<file path="src/rtl/phase_sequencer.sv">
// ============================================================================
//  Module      : phase_sequencer
//  Description : Sensor-actuated N-phase traffic sequencer with green,
//                yellow and all-red clearance intervals, skip-on-no-demand,
//                green extension under demand and a flashing fault mode.
//  Revision    : 1.0 - initial release
// ============================================================================
`default_nettype none

module phase_sequencer #(
    parameter int                               NUM_PHASES    = 3,
    parameter int                               NUM_LIGHTS    = 9,
    parameter int                               CLK_HZ        = 10000,
    parameter int                               TIME_W        = 16,
    parameter int                               GREEN_SEC     = 20,
    parameter int                               MAX_GREEN_SEC = 40,
    parameter int                               YELLOW_SEC    = 3,
    parameter int                               CLEAR_SEC     = 2,
    parameter logic [NUM_PHASES*NUM_LIGHTS-1:0] PHASE_MASK    = {9'h1C0, 9'h038, 9'h007},
    parameter logic [NUM_LIGHTS-1:0]            PED_MASK      = '0,
    parameter bit                               SKIP_EN       = 1'b1
) (
    input  logic                          clk,
    input  logic                          reset,
    input  logic                          enable,
    input  logic                          flash,
    input  logic [NUM_PHASES-1:0]         demand,
    output logic [2*NUM_LIGHTS-1:0]       lights,
    output logic [$clog2(NUM_PHASES)-1:0] phase,
    output logic [2:0]                    state,
    output logic [TIME_W-1:0]             sec_elapsed,
    output logic                          phase_start
);

    localparam int PHASE_W = $clog2(NUM_PHASES);
    localparam int PRESC_W = $clog2(CLK_HZ + 1);

    localparam logic [PRESC_W-1:0] PRESC_LAST = PRESC_W'(CLK_HZ - 1);

    localparam logic [2:0] ST_CLEAR  = 3'd0;
    localparam logic [2:0] ST_GREEN  = 3'd1;
    localparam logic [2:0] ST_YELLOW = 3'd2;
    localparam logic [2:0] ST_FLASH  = 3'd3;

    localparam logic [1:0] LT_RED    = 2'b00;
    localparam logic [1:0] LT_YELLOW = 2'b01;
    localparam logic [1:0] LT_GREEN  = 2'b10;
    localparam logic [1:0] LT_DARK   = 2'b11;

    // Reject impossible configurations at elaboration time.
    generate
        if (NUM_PHASES < 2 || NUM_PHASES > 8 || NUM_LIGHTS < 1 || CLK_HZ < 1 ||
            GREEN_SEC < 1 || MAX_GREEN_SEC < GREEN_SEC || YELLOW_SEC < 1 ||
            CLEAR_SEC < 1) begin : g_param_check
            $error("phase_sequencer: illegal phase count or interval duration");
        end
    endgenerate

    logic [NUM_PHASES-1:0]   r_sync1;
    logic [NUM_PHASES-1:0]   r_sync2;
    logic [NUM_PHASES-1:0]   r_req;
    logic [NUM_PHASES-1:0]   w_req_next;
    logic [NUM_PHASES-1:0]   w_req_clear;
    logic [PRESC_W-1:0]      r_presc;
    logic [PRESC_W-1:0]      w_presc_next;
    logic [TIME_W-1:0]       w_sec_inc;
    logic [TIME_W-1:0]       w_sec_next;
    logic                    r_flash_on;
    logic                    w_flash_on_next;
    logic                    w_run;
    logic                    w_tick;
    logic                    w_change;
    logic                    w_dem_cur;
    logic                    w_found;
    logic [2:0]              w_state_next;
    logic [PHASE_W-1:0]      w_phase_next;
    logic [PHASE_W-1:0]      w_phase_succ;
    logic [PHASE_W-1:0]      w_phase_pick;
    logic [NUM_LIGHTS-1:0]   w_green_mask;
    logic [2*NUM_LIGHTS-1:0] w_lights_next;
    logic                    w_phase_start_next;

    // Timing runs while enabled; flash mode keeps its own timing regardless.
    assign w_run     = enable || (state == ST_FLASH);
    assign w_tick    = w_run && (r_presc == PRESC_LAST);
    assign w_sec_inc = (&sec_elapsed) ? sec_elapsed : sec_elapsed + TIME_W'(1);
    assign w_dem_cur = r_sync2[phase];

    // Next phase: first latched request after the current phase, else successor.
    always_comb begin
        w_phase_succ = (int'(phase) == NUM_PHASES - 1) ? '0 : phase + PHASE_W'(1);
        w_phase_pick = w_phase_succ;
        w_found      = 1'b0;
        for (int k = 1; k <= NUM_PHASES; k++) begin
            if (!w_found && r_req[(int'(phase) + k) % NUM_PHASES]) begin
                w_phase_pick = PHASE_W'((int'(phase) + k) % NUM_PHASES);
                w_found      = 1'b1;
            end
        end
        if (!SKIP_EN) begin
            w_phase_pick = w_phase_succ;
        end
    end

    // Next-state logic: interval sequencing, flash entry/exit and timers.
    always_comb begin
        w_state_next    = state;
        w_phase_next    = phase;
        w_flash_on_next = r_flash_on;
        w_change        = 1'b0;
        if (flash && state != ST_FLASH) begin
            w_state_next    = ST_FLASH;
            w_flash_on_next = 1'b1;
            w_change        = 1'b1;
        end else if (state == ST_FLASH) begin
            if (!flash) begin
                w_state_next = ST_CLEAR;
                w_change     = 1'b1;
            end else if (w_tick) begin
                w_flash_on_next = ~r_flash_on;
            end
        end else if (enable) begin
            case (state)
                ST_CLEAR: begin
                    if (w_tick && w_sec_inc == TIME_W'(CLEAR_SEC)) begin
                        w_state_next = ST_GREEN;
                        w_phase_next = w_phase_pick;
                        w_change     = 1'b1;
                    end
                end
                ST_GREEN: begin
                    // Gap-out once minimum green is served; max-out is unconditional.
                    if (w_tick && w_sec_inc >= TIME_W'(GREEN_SEC) &&
                        (!w_dem_cur || w_sec_inc >= TIME_W'(MAX_GREEN_SEC))) begin
                        w_state_next = ST_YELLOW;
                        w_change     = 1'b1;
                    end
                end
                ST_YELLOW: begin
                    if (w_tick && w_sec_inc == TIME_W'(YELLOW_SEC)) begin
                        w_state_next = ST_CLEAR;
                        w_change     = 1'b1;
                    end
                end
                default: begin
                    w_state_next = ST_CLEAR;
                    w_change     = 1'b1;
                end
            endcase
        end

        w_presc_next = r_presc;
        w_sec_next   = sec_elapsed;
        if (w_change) begin
            w_presc_next = '0;
            w_sec_next   = '0;
        end else if (w_run) begin
            w_presc_next = w_tick ? '0 : r_presc + PRESC_W'(1);
            w_sec_next   = w_tick ? w_sec_inc : sec_elapsed;
        end

        w_phase_start_next = (w_state_next == ST_GREEN) && (state != ST_GREEN);

        // Entering GREEN for a phase consumes its request; a same-cycle set loses.
        w_req_clear = '0;
        if (w_phase_start_next) begin
            w_req_clear[w_phase_next] = 1'b1;
        end
        w_req_next = (r_req | r_sync2) & ~w_req_clear;
    end

    // Output decode: light aspects for the upcoming state, registered below.
    always_comb begin
        w_green_mask  = NUM_LIGHTS'(PHASE_MASK >> (int'(w_phase_next) * NUM_LIGHTS));
        w_lights_next = '0;
        for (int l = 0; l < NUM_LIGHTS; l++) begin
            case (w_state_next)
                ST_GREEN: begin
                    w_lights_next[2*l +: 2] = w_green_mask[l] ? LT_GREEN : LT_RED;
                end
                ST_YELLOW: begin
                    w_lights_next[2*l +: 2] = (w_green_mask[l] && !PED_MASK[l]) ? LT_YELLOW : LT_RED;
                end
                ST_FLASH: begin
                    if (r_flash_on == 1'b0 && w_flash_on_next == 1'b0) begin
                        w_lights_next[2*l +: 2] = LT_DARK;
                    end else if (w_flash_on_next) begin
                        w_lights_next[2*l +: 2] = PED_MASK[l] ? LT_RED : LT_YELLOW;
                    end else begin
                        w_lights_next[2*l +: 2] = LT_DARK;
                    end
                end
                default: begin
                    w_lights_next[2*l +: 2] = LT_RED;
                end
            endcase
        end
    end

    // State register: synchronizers, requests, timers, state and outputs.
    always_ff @(posedge clk) begin
        if (reset) begin
            r_sync1     <= '0;
            r_sync2     <= '0;
            r_req       <= '0;
            r_presc     <= '0;
            r_flash_on  <= 1'b0;
            sec_elapsed <= '0;
            state       <= ST_CLEAR;
            phase       <= PHASE_W'(NUM_PHASES - 1);
            lights      <= '0;
            phase_start <= 1'b0;
        end else begin
            r_sync1     <= demand;
            r_sync2     <= r_sync1;
            r_req       <= w_req_next;
            r_presc     <= w_presc_next;
            r_flash_on  <= w_flash_on_next;
            sec_elapsed <= w_sec_next;
            state       <= w_state_next;
            phase       <= w_phase_next;
            lights      <= w_lights_next;
            phase_start <= w_phase_start_next;
        end
    end

endmodule

`default_nettype wire

</file>
<file path="config.mk">
export PLATFORM = asap7
export DESIGN_NAME = phase_sequencer
export DESIGN_NICKNAME = d
export VERILOG_FILES = /design/src/rtl/phase_sequencer.sv
export SDC_FILE = /design/constraint.sdc
export NUM_CORES = 1
export LEC_CHECK = 0
export ABC_AREA = 1
export BUFFER_PORTS_ARGS = -buffer_cell BUFx2_ASAP7_75t_R
export CORE_ASPECT_RATIO = 2
export CORE_UTILIZATION = 40
export CORNER = TC
export CTS_CLUSTER_SIZE = 25
export DETAILED_ROUTE_END_ITERATION = 16
export SLEW_MARGIN = 10
export SYNTH_ARGS = -nofsm -noshare
export SYNTH_HDL_FRONTEND = slang
export SYNTH_SLANG_ARGS = --single-unit
</file>
<file path="constraint.sdc">
# times in ps, capacitances in fF
create_clock -name clk -period 1400 [get_ports clk]
set_input_delay 280 -clock clk [delete_from_list [all_inputs] [get_ports clk]]
set_output_delay 280 -clock clk [all_outputs]
set_load 2 [all_outputs]
</file>
## Word-level counts from Yosys, hierarchy flattened

Index checks and enable logic that the tools add are counted.

- Flip-flop bits (word level): 64
- Output and inout bits: 40

- Add/sub/neg operators: 6
- $mul: 1
- Divide/modulo/power cells: 3
- $lt $le $gt $ge: 8
- Equal/unequal tests: 12
- Shift operators: 1
- Multiplexer cells: 76
- Bitwise logic cells: 5
- Reduce and logical (&&, ||, !) cells: 20

Operator list:

| cell | number |
|---|---|
| less-than comparator 32 x 4 -> 1 bit (second input constant) | 3 |
| remainder unit 32 x 3 -> 32 bit (second input constant) | 3 |
| one-hot mux 2 bit (3 select lines) | 9 |
| 2-to-1 mux 2 bit | 20 |
| equality test 16 x 2 -> 1 bit (second input constant) | 2 |
| 2-to-1 mux 1 bit | 30 |
| right shift 27 x 6 -> 9 bit (first input constant) | 1 |
| 2-to-1 mux 3 bit | 8 |
| adder 16 x 1 -> 16 bit (second input constant) | 1 |
| >= comparator 16 x 5 -> 1 bit (second input constant) | 1 |
| >= comparator 16 x 6 -> 1 bit (second input constant) | 1 |
| 2-to-1 mux 16 bit | 1 |
| AND reduction 16 bit | 1 |
| adder 14 x 1 -> 14 bit (second input constant) | 1 |
| equality test 14 bit (second input constant) | 1 |
| 2-to-1 mux 14 bit | 1 |
| equality test 3 x 2 -> 1 bit (second input constant) | 4 |
| logical AND 1 bit | 11 |
| one-hot mux 3 bit (3 select lines) | 1 |
| binary-select mux 1 bit (select 2 bit) | 4 |
| adder 2 x 2 -> 3 bit (second input constant) | 2 |
| equality test 3 x 1 -> 1 bit (second input constant) | 2 |
| less-than comparator 2 x 3 -> 1 bit (second input constant) | 2 |
| multiplier 2 x 4 -> 6 bit (second input constant) | 1 |
| 17 further kinds | 21 |

## Longest topological paths before layout

Gate-level depths: netlist of the first run.

- Depth in word-level cells: 24
- Depth in mapped cells: 17
- Gate-level depth less buffers: 16

## Worst setup path before layout of the first run

OpenSTA, ideal clock, no wires.

- Kind: input to register
- Start point: in enable
- End point: reg r_presc[0]
- Arrival time: 633.7 ps
- Path slack: 746.2 ps
- Cell stages on the path: 15
- Buffers on the path: 2
- Path through: BUFx2 > INVx1 > AND2x4 > INVx1 > NAND3x2 > NOR2x2 > AND2x4 > NAND2x2 > NOR2x2 > INVx3 > OA21x2 > AOI21x1 > OR3x2 > BUFx12f > NOR2x2

- Longest elaborated chain between the ends: 10
- Elaborated cells between the ends (all ways): 15

Ends and longest elaborated chain:

| what | RTL line | text |
|---|---|---|
| from (decl) | 25 | `input logic enable,` |
| logical OR 1 bit | 84 | `assign w_run = enable \|\| (state == ST_FLASH);` |
| logical AND 1 bit | 85 | `assign w_tick = w_run && (r_presc == PRESC_LAST);` |
| logical AND 1 bit (2 in series) | 133 | `if (w_tick && w_sec_inc >= TIME_W'(GREEN_SEC) &&` |
| 2-to-1 mux 1 bit | 133 |  |
| one-hot mux 1 bit (3 select lines) | 123 | `case (state)` |
| 2-to-1 mux 1 bit | 122 | `end else if (enable) begin` |
| 2-to-1 mux 1 bit | 115 | `end else if (state == ST_FLASH) begin` |
| 2-to-1 mux 1 bit | 111 | `if (flash && state != ST_FLASH) begin` |
| OR reduction 2 bit (no source line) | -- |  |
| to (signal assigned) | 217 | `r_presc <= w_presc_next;` |
| to (decl) | 64 | `logic [PRESC_W-1:0] r_presc;` |

Several ways; a longest one is shown, not always the timed one.
A chain may end at the register's enable or synchronous reset.

## Worst setup path after layout of the first run

Ends and elaborated chain as after synthesis.

==> impl_metrics.ini, run 1 <==
[synth]
synth.ff_latch_count = 52
ys_warn_count = 1
synth-simple-area-share_pct = 39.8
synth-xor-area-share_pct = 4.81
syn_inst = 469
synth_fa_ha_area_share_pct = 0
syn_area_per_cell_sq_um = 0.121
synth_area_sq_um = 56.7
synth_comb_area_leader = simple AND/OR/NAND/NOR gates
synthDistinctLibCells = 35
syn_nets = 476
synth_compound_area_share_pct = 18.1
ys_seq_area_share_pct = 26.7

[cells_and_area]
fin_area_sq_um = 62.9
nNetsFinal = 508
area_growth_pct = 11.0
n_antenna_cell = 0
layout_common_cells = INVx1 (74), NOR2x1 (54), DFFHQNx1 (52)
final_common_cell = INVx1
layout-drive-gt1-share_pct = 34.1

[detailed_routing]
vias_per_cell = 5.64
avgRoutedWirePerCell_um = 1.49
detail-route-antenna-nets = 0
vias = 3528
totalWireLength_um = 934
drt_iter0_markers = 32
drcViolationCount = 0
firstDrtPassIters = 3

[clock_tree]
clk_pin_slew_ps = 29
htreeDepth = 2
insertion_delay_ps = 60
cts_buffers = 5
clock_path_buffers = 2
cts_setup_buffers = 0
cts_hold_buf = 0
cts_tree = done
clock_sinks = 52
post_cts_resized = 0
cts_root_buf = BUFx4

[setup_path]
slowest_delay_ps = 82
r2r_cells = 16
cp.depth = 15
path_class = primary input to flop
path_cells = BUFx2 -> INVx1 -> AND2x4 -> INVx1 -> NAND3x2 -> NOR2x2 -> AND2x4 -> NAND2x2 -> NOR2x2 -> INVx3 -> OA21x2 -> AOI21x1 -> OR3x2 -> BUFx3 -> NOR2x2
critPathArrivalTime_ps = 779
crit_buf_inv = 5
cp.required_ps = 1444
startpoint = enable
rr_startpoint = sec_elapsed[1]$_SDFFE_PP0P_
r2r_end = r_presc[0]$_SDFFE_PP0P_
cp_max_fo = 21
crit_path_end = r_presc[0]$_SDFFE_PP0P_
slowest_stage = BUFx3
r2r_setup_slack_ps = 810
endpoint_kind = flop
path_common_cell = NOR2x2
crit_family = simple AND/OR/NAND/NOR gates
cp-start-kind = primary input

[place]
portBuffers = 46
placed_area_sq_um = 61.4
place.gp.congestion = 0.544
hpwl_um = 775

[timing]
setup_violations = 0
drv_slew = 0
tns_ps = 0
whs_ps = 48.7
final_hold_viol_count = 0
max-slew-margin-rel_pct = 50.8
fin_skew_ps = 4.86
post-route-min-period_ps = 735
max_clock_freq_ghz = 1.36
worstMarginPinSlew_ps = 157
rsz0062_at_grt = false
fin_crit_sh_pct = 52.5

[global_route]
grt_max_degree = 22
grt_pass1_vias = 3436
use_m3_pct = 13.0
grt-ovfl-total = 0
gr-usage-m4_pct = 1.29
grt_pass1_wl_um = 1570
track_usage_pct = 6.02
m2_usage_pct = 13.1
global_route.peak_usage_layer = M2

[run_status]
status = finished clean

[die]
dieWidth_um = 10.4
ios = 47
start_util_pct = 40.5
core_sq_um = 140
die_area_sq_um = 196
rows = 62
die_height_um = 18.8

[job]
drv_cap = 0

[hold_path]
hold_class = flop to flop

[power_and_ir_drop]
ir_drop_v = 0.000540
p_leak_nw = 57.0
p_per_area_nw_per_um2 = 1480
## through the flow
step / cells / power [mW] / setup WS [ps] / utilization, %
3_5_place_dp: 618 / 0.0583 / 610 / 43.8
6_report: 626 / 0.0928 / 665 / 44.9
3_3_place_gp: 618 / 0.0583 / 616 / 43.8
4_1_cts: 626 / 0.0938 / 675 / 44.9
2_1_floorplan: 469 / 0.0576 / 746 / -
5_1_grt: 626 / 0.0952 / 652 / 44.9
## flip-flops by register name, indices dropped and copies added, names as in the netlist
signal / count
lights: 6
phase: 2
phase_start: 1
r_flash_on: 1
r_presc: 14
r_req: 3
r_sync1: 3
r_sync2: 3
sec_elapsed: 16
state: 3
## where the power goes
part	total [mW]	leakage, nW	internal (mW)	switching [mW]
clock	0.0365	2.17	0.0220	0.0145
sequential	0.0453	11.5	0.0447	0.000592
combinational	0.0110	43.4	0.00376	0.00724
total	0.0928	57.0	0.0704	0.0224
## Yosys cell counts (all sizes together)
| cell | instances | area (sq um) |
|---|---|---|
| AND2 | 28 | 2.57 |
| AND3 | 10 | 0.875 |
| AND4 | 3 | 0.306 |
| AND5 | 1 | 0.117 |
| AO21 | 11 | 0.962 |
| AO22 | 6 | 0.787 |
| AO31 | 1 | 0.233 |
| AOI21 | 26 | 3.03 |
| AOI211 | 1 | 0.175 |
| AOI22 | 3 | 0.437 |
| AOI221 | 1 | 0.204 |
| BUF | 22 | 2.32 |
| DFFHQN | 52 | 15.2 |
| INV | 81 | 3.66 |
| NAND2 | 45 | 4.17 |
| NAND3 | 19 | 3.31 |
| NOR2 | 88 | 9.68 |
| NOR3 | 3 | 0.481 |
| OA21 | 17 | 1.74 |
| OA211 | 3 | 0.350 |
| OAI21 | 20 | 2.33 |
| OR2 | 1 | 0.0875 |
| OR3 | 6 | 0.554 |
| OR4 | 3 | 0.306 |
| OR5 | 1 | 0.117 |
| XOR2 | 17 | 2.73 |
## cells by family after synthesis
group / after synthesis
AOI/OAI and AO/OA: 89
xor gates and xnor gates: 17
buffers and inverters: 103
DFF: 52
and+or+nand+nor: 208
## layer usage
| layer | vias to the layer above | routed length, um | part of all wire [%] |
|---|---|---|---|
| M4 | 20 | 47 | 5.0 |
| M1 | 1526 | - | - |
| M6 | 0 | 0 | 0 |
| M5 | 0 | 21 | 2.2 |
| M2 | 1874 | 379 | 41 |
| M7 | - | 0 | 0 |
| M3 | 108 | 485 | 52 |
## area by class of cell
| cell class | instances | area (sq um) |
|---|---|---|
| clock buffer | 8 | 1.50 |
| fill | 804 | 77.2 |
| inverter | 81 | 3.66 |
| multi-input combinational | 314 | 35.5 |
| sequential | 52 | 15.2 |
| tap | 124 | 3.62 |
| timing repair buffer | 47 | 3.44 |
## worst min-delay path by stage
stage	end	cells after the start	startpoint
6_report	r_sync2[2]$_SDFF_PP0_	1	r_sync1[2]$_SDFF_PP0_
5_1_grt	r_sync2[1]$_SDFF_PP0_	1	r_sync1[1]$_SDFF_PP0_
4_1_cts	r_sync2[2]$_SDFF_PP0_	1	r_sync1[2]$_SDFF_PP0_
3_5_place_dp	r_sync2[2]$_SDFF_PP0_	1	r_sync1[2]$_SDFF_PP0_
3_3_place_gp	r_sync2[1]$_SDFF_PP0_	1	r_sync1[1]$_SDFF_PP0_
2_1_floorplan	r_sync2[0]$_SDFF_PP0_	1	r_sync1[0]$_SDFF_PP0_
(Power assumes the default switching activity.)
==> inputs of run 2 (changes only) <==
--- a/config.mk
+++ b/config.mk
@@ -5,7 +5,7 @@
 export SDC_FILE = /design/constraint.sdc
 export NUM_CORES = 1
 export LEC_CHECK = 0
-export ABC_AREA = 1
+export ABC_AREA = 0
 export BUFFER_PORTS_ARGS = -buffer_cell BUFx2_ASAP7_75t_R
 export CORE_ASPECT_RATIO = 2
 export CORE_UTILIZATION = 40
==> constraint.sdc (replaced) <==
# times in ps, capacitances in fF
create_clock -name clk -period 640 [get_ports clk]
set_input_delay 128 -clock clk [delete_from_list [all_inputs] [get_ports clk]]
set_output_delay 128 -clock clk [all_outputs]
set_load 2 [all_outputs]
==> run 2 against run 1 <==
Final cell count is 21% lower. Combinational power rose by 71%. Power is 98% higher. Sequential share of layout area rose by 6.3 points. Non-clock buffer count is 1 lower. Worst hold slack better by 0.49 ps. Cell area fell by 21%. Clock-buffer cell count is the same. Critical endpoint is now sec_elapsed[7]$_SDFFE_PP0P_. Largest cell class unchanged.
==> impl_metrics.ini, run 2 <==
[synth]
synth.ff_latch_count = 52
netlist.area_leader.share_pct = 34.2
syn_area_per_cell_sq_um = 0.123
synth_fa_ha_area_share_pct = 0
synthTopCellsByCount = DFFHQNx1 (52), INVx1 (46), AO21x1 (23)
synth_ff_type = DFFHQNx1
ys_seq_area_share_pct = 34.2
synth_comb_area_leader = simple AND/OR/NAND/NOR gates
synthDistinctLibCells = 30
synthTopCellsByArea = DFFHQNx1 (34%), AO21x1 (4.5%), INVx1 (4.5%), OA211x2 (4.5%), OA21x2 (4.1%)
synthArstFlopShare_pct = 0
syn_inst = 360
synth.most_common_cell = DFFHQNx1
synth-simple-area-share_pct = 31.1
ys_warn_count = 1
synth_compound_area_share_pct = 20.7
synth-xor-area-share_pct = 4.70
yosysTopAreaCell = DFFHQNx1
syn_nets = 367
synth_area_sq_um = 44.4

[global_route]
global_route.peak_usage_layer = M3
track_usage_pct = 6.98
grt_max_degree = 31
grt-ovfl-total = 0
grt_pass1_vias = 2974
grt_pass1_wl_um = 1410
use_m3_pct = 16.8
m2_usage_pct = 12.7
gr-usage-m4_pct = 1.58

[die]
core_sq_um = 108
start_util_pct = 41.1
die_height_um = 16.9
rows = 54
die_area_sq_um = 160
dieWidth_um = 9.45
ios = 47

[power_and_ir_drop]
p_clk_share_pct = 35.6
p_switching_mw = 0.0434
swShare_pct = 23.6
p_leak_nw = 45.8
ir_drop_v = 0.00140
power_mw = 0.184
p_per_area_nw_per_um2 = 3680
pwr-share-seq_pct = 54.2
combPwrFrac_pct = 10.2
intPower_mw = 0.140

[timing]
tns_ps = 0
max_clock_freq_ghz = 1.91
fin_crit_sh_pct = 82.0
worstMarginPinSlew_ps = 128
rsz0062_at_grt = false
max-slew-margin-rel_pct = 60.1
setup_violations = 0
fin_skew_ps = 4.00
final_hold_viol_count = 0
post-route-min-period_ps = 525
drv_slew = 0

[setup_path]
cp.required_ps = 696
endpoint_kind = flop
cp-start-kind = flop
path_class = flop to flop
cp_max_fo = 30
critPathArrivalTime_ps = 581

[clock_tree]
cts_hold_buf = 0
insertion_delay_ps = 60
cts_root_buf = BUFx4
post_cts_resized = 0
htreeDepth = 2
cts_tree = done
cts_setup_buffers = 0
clk_pin_slew_ps = 28
cts_buffers = 5
clock_sinks = 52
clock_path_buffers = 2

[cells_and_area]
multi_input_area_sq_um = 25.1
layout_common_cells = DFFHQNx1 (52), BUFx2 (47), INVx1 (46)
nNetsFinal = 393
n_antenna_cell = 0
top_register = sec_elapsed
largestRegisters = sec_elapsed (16), r_presc (14), lights (6)
area_growth_pct = 12.4
nFillCells = 574
regArea_sq_um = 15.2
final_common_cell = DFFHQNx1
largest_register_ffs = 16
layout-drive-gt1-share_pct = 36.2

[detailed_routing]
firstDrtPassIters = 4
vias_per_cell = 6.30
drcViolationCount = 0
detail-route-antenna-nets = 0
totalWireLength_um = 896
drt_iter0_markers = 54
avgRoutedWirePerCell_um = 1.81
vias = 3119

[place]
portBuffers = 46
hpwl_um = 720
place.gp.congestion = 0.533

[hold_path]
hold_class = flop to flop

[run_status]
status = finished clean

[job]
drv_cap = 0
-- run 2: cell types whose count changed in the layout (fill, tap and decap cells not counted), moves of 14 or more --
| cell | before | now |
|---|---|---|
| AOI21x1 | 26 | 3 |
| INVx1 | 74 | 46 |
| NAND2x1 | 41 | 18 |
| NOR2x1 | 54 | 17 |
| NOR2x2 | 34 | 0 |
| OA211x2 | 3 | 17 |
| OR2x2 | 1 | 15 |
| XOR2x2 | 17 | 3 |
-- run 2: power by group through the flow --
stage | sequential (mW) | combinational [mW] | clock (mW)
after floorplan | 0.103 | 0.0166 | 0
after global placement | 0.104 | 0.0188 | 0
after detailed placement | 0.104 | 0.0189 | 0
after CTS | 0.0995 | 0.0190 | 0.0658
after global routing | 0.0996 | 0.0198 | 0.0686
final | 0.0995 | 0.0188 | 0.0655
-- run 2: final cells by class --
type	count	area share, %
flip-flops and latches	52	30.4
repair buffers	46	6.72
inverters	46	4.03
multi-input cells	235	50.3
well taps	108	6.31
clock buffers	8	2.28
-- run 2: cell families after synthesis --
group	count (synthesis)
and+or+nand+nor	142
AOI/OAI and AO/OA	80
buffers and inverters	73
DFF	52
xor gates and xnor gates	13
-- run 2: metal layers --
metal / vias up / share of wire [%] / routed length [um]
M1: 1279 / - / -
M2: 1689 / 32 / 290
M3: 125 / 58 / 519
M4: 26 / 6.6 / 59
M5: 0 / 2.9 / 26
M6: 0 / 0 / 0
M7: - / 0 / 0
-- run 2: stage by stage --
stage,util [%],std cells,cell area [sq um],worst slack [ps],hold WS [ps]
2_1_floorplan,-,360,44.4,186,48.9
3_3_place_gp,45.2,487,48.8,107,49.3
3_5_place_dp,45.2,487,48.8,103,49.5
4_1_cts,46.3,495,49.9,119,49.6
5_1_grt,46.3,495,49.9,104,51.0
6_report,46.3,495,49.9,115,49.2
-- run 2: critical path, cell delays in order (launching register included) --
cell and delay, ps:
DFFHQNx1 78, OR5x1 62, OR3x1 61, OR2x2 44, AND2x2 23, OR5x1 52, OA211x2 36, OA211x2 32
OA211x2 65, OA211x2 61
-- run 2: final timing paths --
check	slack, ps	endpoint	depth (start not counted)	startpoint
max	115	sec_elapsed[7]$_SDFFE_PP0P_	9	sec_elapsed[1]$_SDFFE_PP0P_
min reg2reg	49	r_sync2[2]$_SDFF_PP0_	1	r_sync1[2]$_SDFF_PP0_
min	49	r_sync2[2]$_SDFF_PP0_	1	r_sync1[2]$_SDFF_PP0_
max reg2reg	115	sec_elapsed[7]$_SDFFE_PP0P_	9	sec_elapsed[1]$_SDFFE_PP0P_
==> inputs of run 3 (changes only) <==
==> constraint.sdc (replaced) <==
# times in ps, capacitances in fF
create_clock -name clk -period 465 [get_ports clk]
set_input_delay 93 -clock clk [delete_from_list [all_inputs] [get_ports clk]]
set_output_delay 93 -clock clk [all_outputs]
set_load 2 [all_outputs]
==> run 3 against run 2 <==
Via count rose by 4.4%. Flip-flop and latch count did not move. First-iteration DRC count fell by 30%. Clock-buffer cell count fell by 1. Clock skew rose by 1.3 ps. Final cell count rose by 8.5%. Combinational power rose by 50%. Fmax rose by 17%. Core utilization rose by 3.4 points. Largest cell class unchanged. Largest power group unchanged.
==> impl_metrics.ini, run 3 (synthesis results as in run 2) <==
[hold_path]
hold_start = r_sync1[2]$_SDFF_PP0_
hold_end = r_sync2[2]$_SDFF_PP0_
hold_path_depth = 1
hold_class = flop to flop

[setup_path]
cp.required_ps = 512
path_cells = OR5x1 -> OR3x1 -> OR4x1 -> AO211x2 -> OR5x1 -> NAND3x1 -> OA211x2 -> OA211x2 -> BUFx6f -> AND4x1
slowest_stage = DFFHQNx1
r2r_cells = 10
path_class = flop to flop
cp-start-kind = flop
crit_buf_inv = 1
rr_startpoint = sec_elapsed[0]$_SDFFE_PP0P_
r2r_setup_slack_ps = 15
slowest_delay_ps = 70
crit_family = simple AND/OR/NAND/NOR gates
critPathArrivalTime_ps = 498
endpoint_kind = flop
r2r_end = r_presc[4]$_SDFFE_PP0P_
cp_max_fo = 21

[die]
rows = 54
dieWidth_um = 9.45
die_height_um = 16.9
ios = 47
start_util_pct = 41.1
die_area_sq_um = 160
core_sq_um = 108

[detailed_routing]
drt_iter0_markers = 38
avgRoutedWirePerCell_um = 1.79
vias = 3256
firstDrtPassIters = 3
totalWireLength_um = 962
detail-route-antenna-nets = 0
vias_per_cell = 6.06
drcViolationCount = 0

[cells_and_area]
largestRegisters = sec_elapsed (16), r_presc (14), lights (6)
n_antenna_cell = 0
largest_register_ffs = 16
final_common_cell = DFFHQNx1
top_register = sec_elapsed
layout_common_cells = DFFHQNx1 (52), INVx1 (46), BUFx2 (46)
fin_util_pct = 49.7
nNetsFinal = 435
layout-drive-gt1-share_pct = 42.4
nFillCells = 591
area_growth_pct = 20.7

[timing]
rsz0062_at_grt = false
post-route-min-period_ps = 450
drv_slew = 0
worstMarginPinSlew_ps = 74.0
max-slew-margin-rel_pct = 76.9
fin_skew_ps = 5.32
final_hold_viol_count = 0
setup_violations = 0
fin_crit_sh_pct = 96.8
max_clock_freq_ghz = 2.22
tns_ps = 0

[clock_tree]
cts_tree = done
cts_setup_buffers = 0
post_cts_resized = 0
cts_hold_buf = 0
clock_sinks = 52
clock_path_buffers = 2
cts_buffers = 5
clk_pin_slew_ps = 30
htreeDepth = 2
insertion_delay_ps = 60
cts_root_buf = BUFx4

[global_route]
track_usage_pct = 7.60
grt_max_degree = 22
grt-ovfl-total = 0
grt_pass1_wl_um = 1530
grt_pass1_vias = 3233

[place]
portBuffers = 46
hpwl_um = 786
place.gp.congestion = 0.557

[power_and_ir_drop]
ir_drop_v = 0.00207
p_per_area_nw_per_um2 = 4540
p_leak_nw = 54.3

[run_status]
status = finished clean

[job]
drv_cap = 0
==> run 3: metrics by stage <==
| stage | std cells | total power, mW | hold slack, ps | cell area [sq um] | worst slack, ps |
|---|---|---|---|---|---|
| after global routing | 537 | 0.250 | 44.8 | 53.6 | 0.128 |
| after global placement | 529 | 0.170 | 49.4 | 52.6 | 19.7 |
| after CTS | 537 | 0.245 | 47.3 | 53.6 | 10.8 |
| after floorplan | 360 | 0.165 | 48.9 | 44.4 | 10.6 |
| final | 537 | 0.243 | 48.7 | 53.6 | 14.7 |
| after detailed placement | 529 | 0.171 | 49.5 | 52.6 | 14.6 |
==> run 3: worst max path at each step <==
| stage | slack, ps | end | from | cells after the start |
|---|---|---|---|---|
| after global placement | 20 | r_presc[10]$_SDFFE_PP0P_ | sec_elapsed[0]$_SDFFE_PP0P_ | 10 |
| after detailed placement | 15 | r_presc[10]$_SDFFE_PP0P_ | sec_elapsed[0]$_SDFFE_PP0P_ | 10 |
| after floorplan | 11 | r_presc[10]$_SDFFE_PP0P_ | sec_elapsed[4]$_SDFFE_PP0P_ | 11 |
| after CTS | 11 | r_presc[4]$_SDFFE_PP0P_ | sec_elapsed[0]$_SDFFE_PP0P_ | 10 |
| final | 15 | r_presc[4]$_SDFFE_PP0P_ | sec_elapsed[0]$_SDFFE_PP0P_ | 10 |
| after global routing | 0.1 | r_presc[4]$_SDFFE_PP0P_ | sec_elapsed[0]$_SDFFE_PP0P_ | 10 |
==> run 3: power breakdown <==
group          switching [mW]  internal, mW  total [mW]
clock                  0.0444        0.0341      0.0785
sequential            0.00212         0.134       0.137
combinational          0.0150        0.0131      0.0282
==> run 3: final cells by class <==
| cell class | count | area, sq um | area share (%) |
|---|---|---|---|
| multi-input combinational | 235 | 25.1 | 46.8 |
| sequential | 52 | 15.2 | 28.3 |
| timing repair buffer | 88 | 7.20 | 13.4 |
| tap | 108 | 3.15 | 5.88 |
| inverter | 46 | 2.01 | 3.76 |
| clock buffer | 7 | 0.831 | 1.55 |
| clock inverter | 1 | 0.117 | 0.218 |
==> run 3: layer usage <==
layer | up-vias | track usage, % | routed length [um]
M3 | 114 | 19.2 | 573
M4 | 23 | 1.58 | 45
M7 | - | 0 | 0
M1 | 1363 | - | -
M5 | 0 | 2.26 | 28
M6 | 0 | 0 | 0
M2 | 1756 | 12.9 | 315
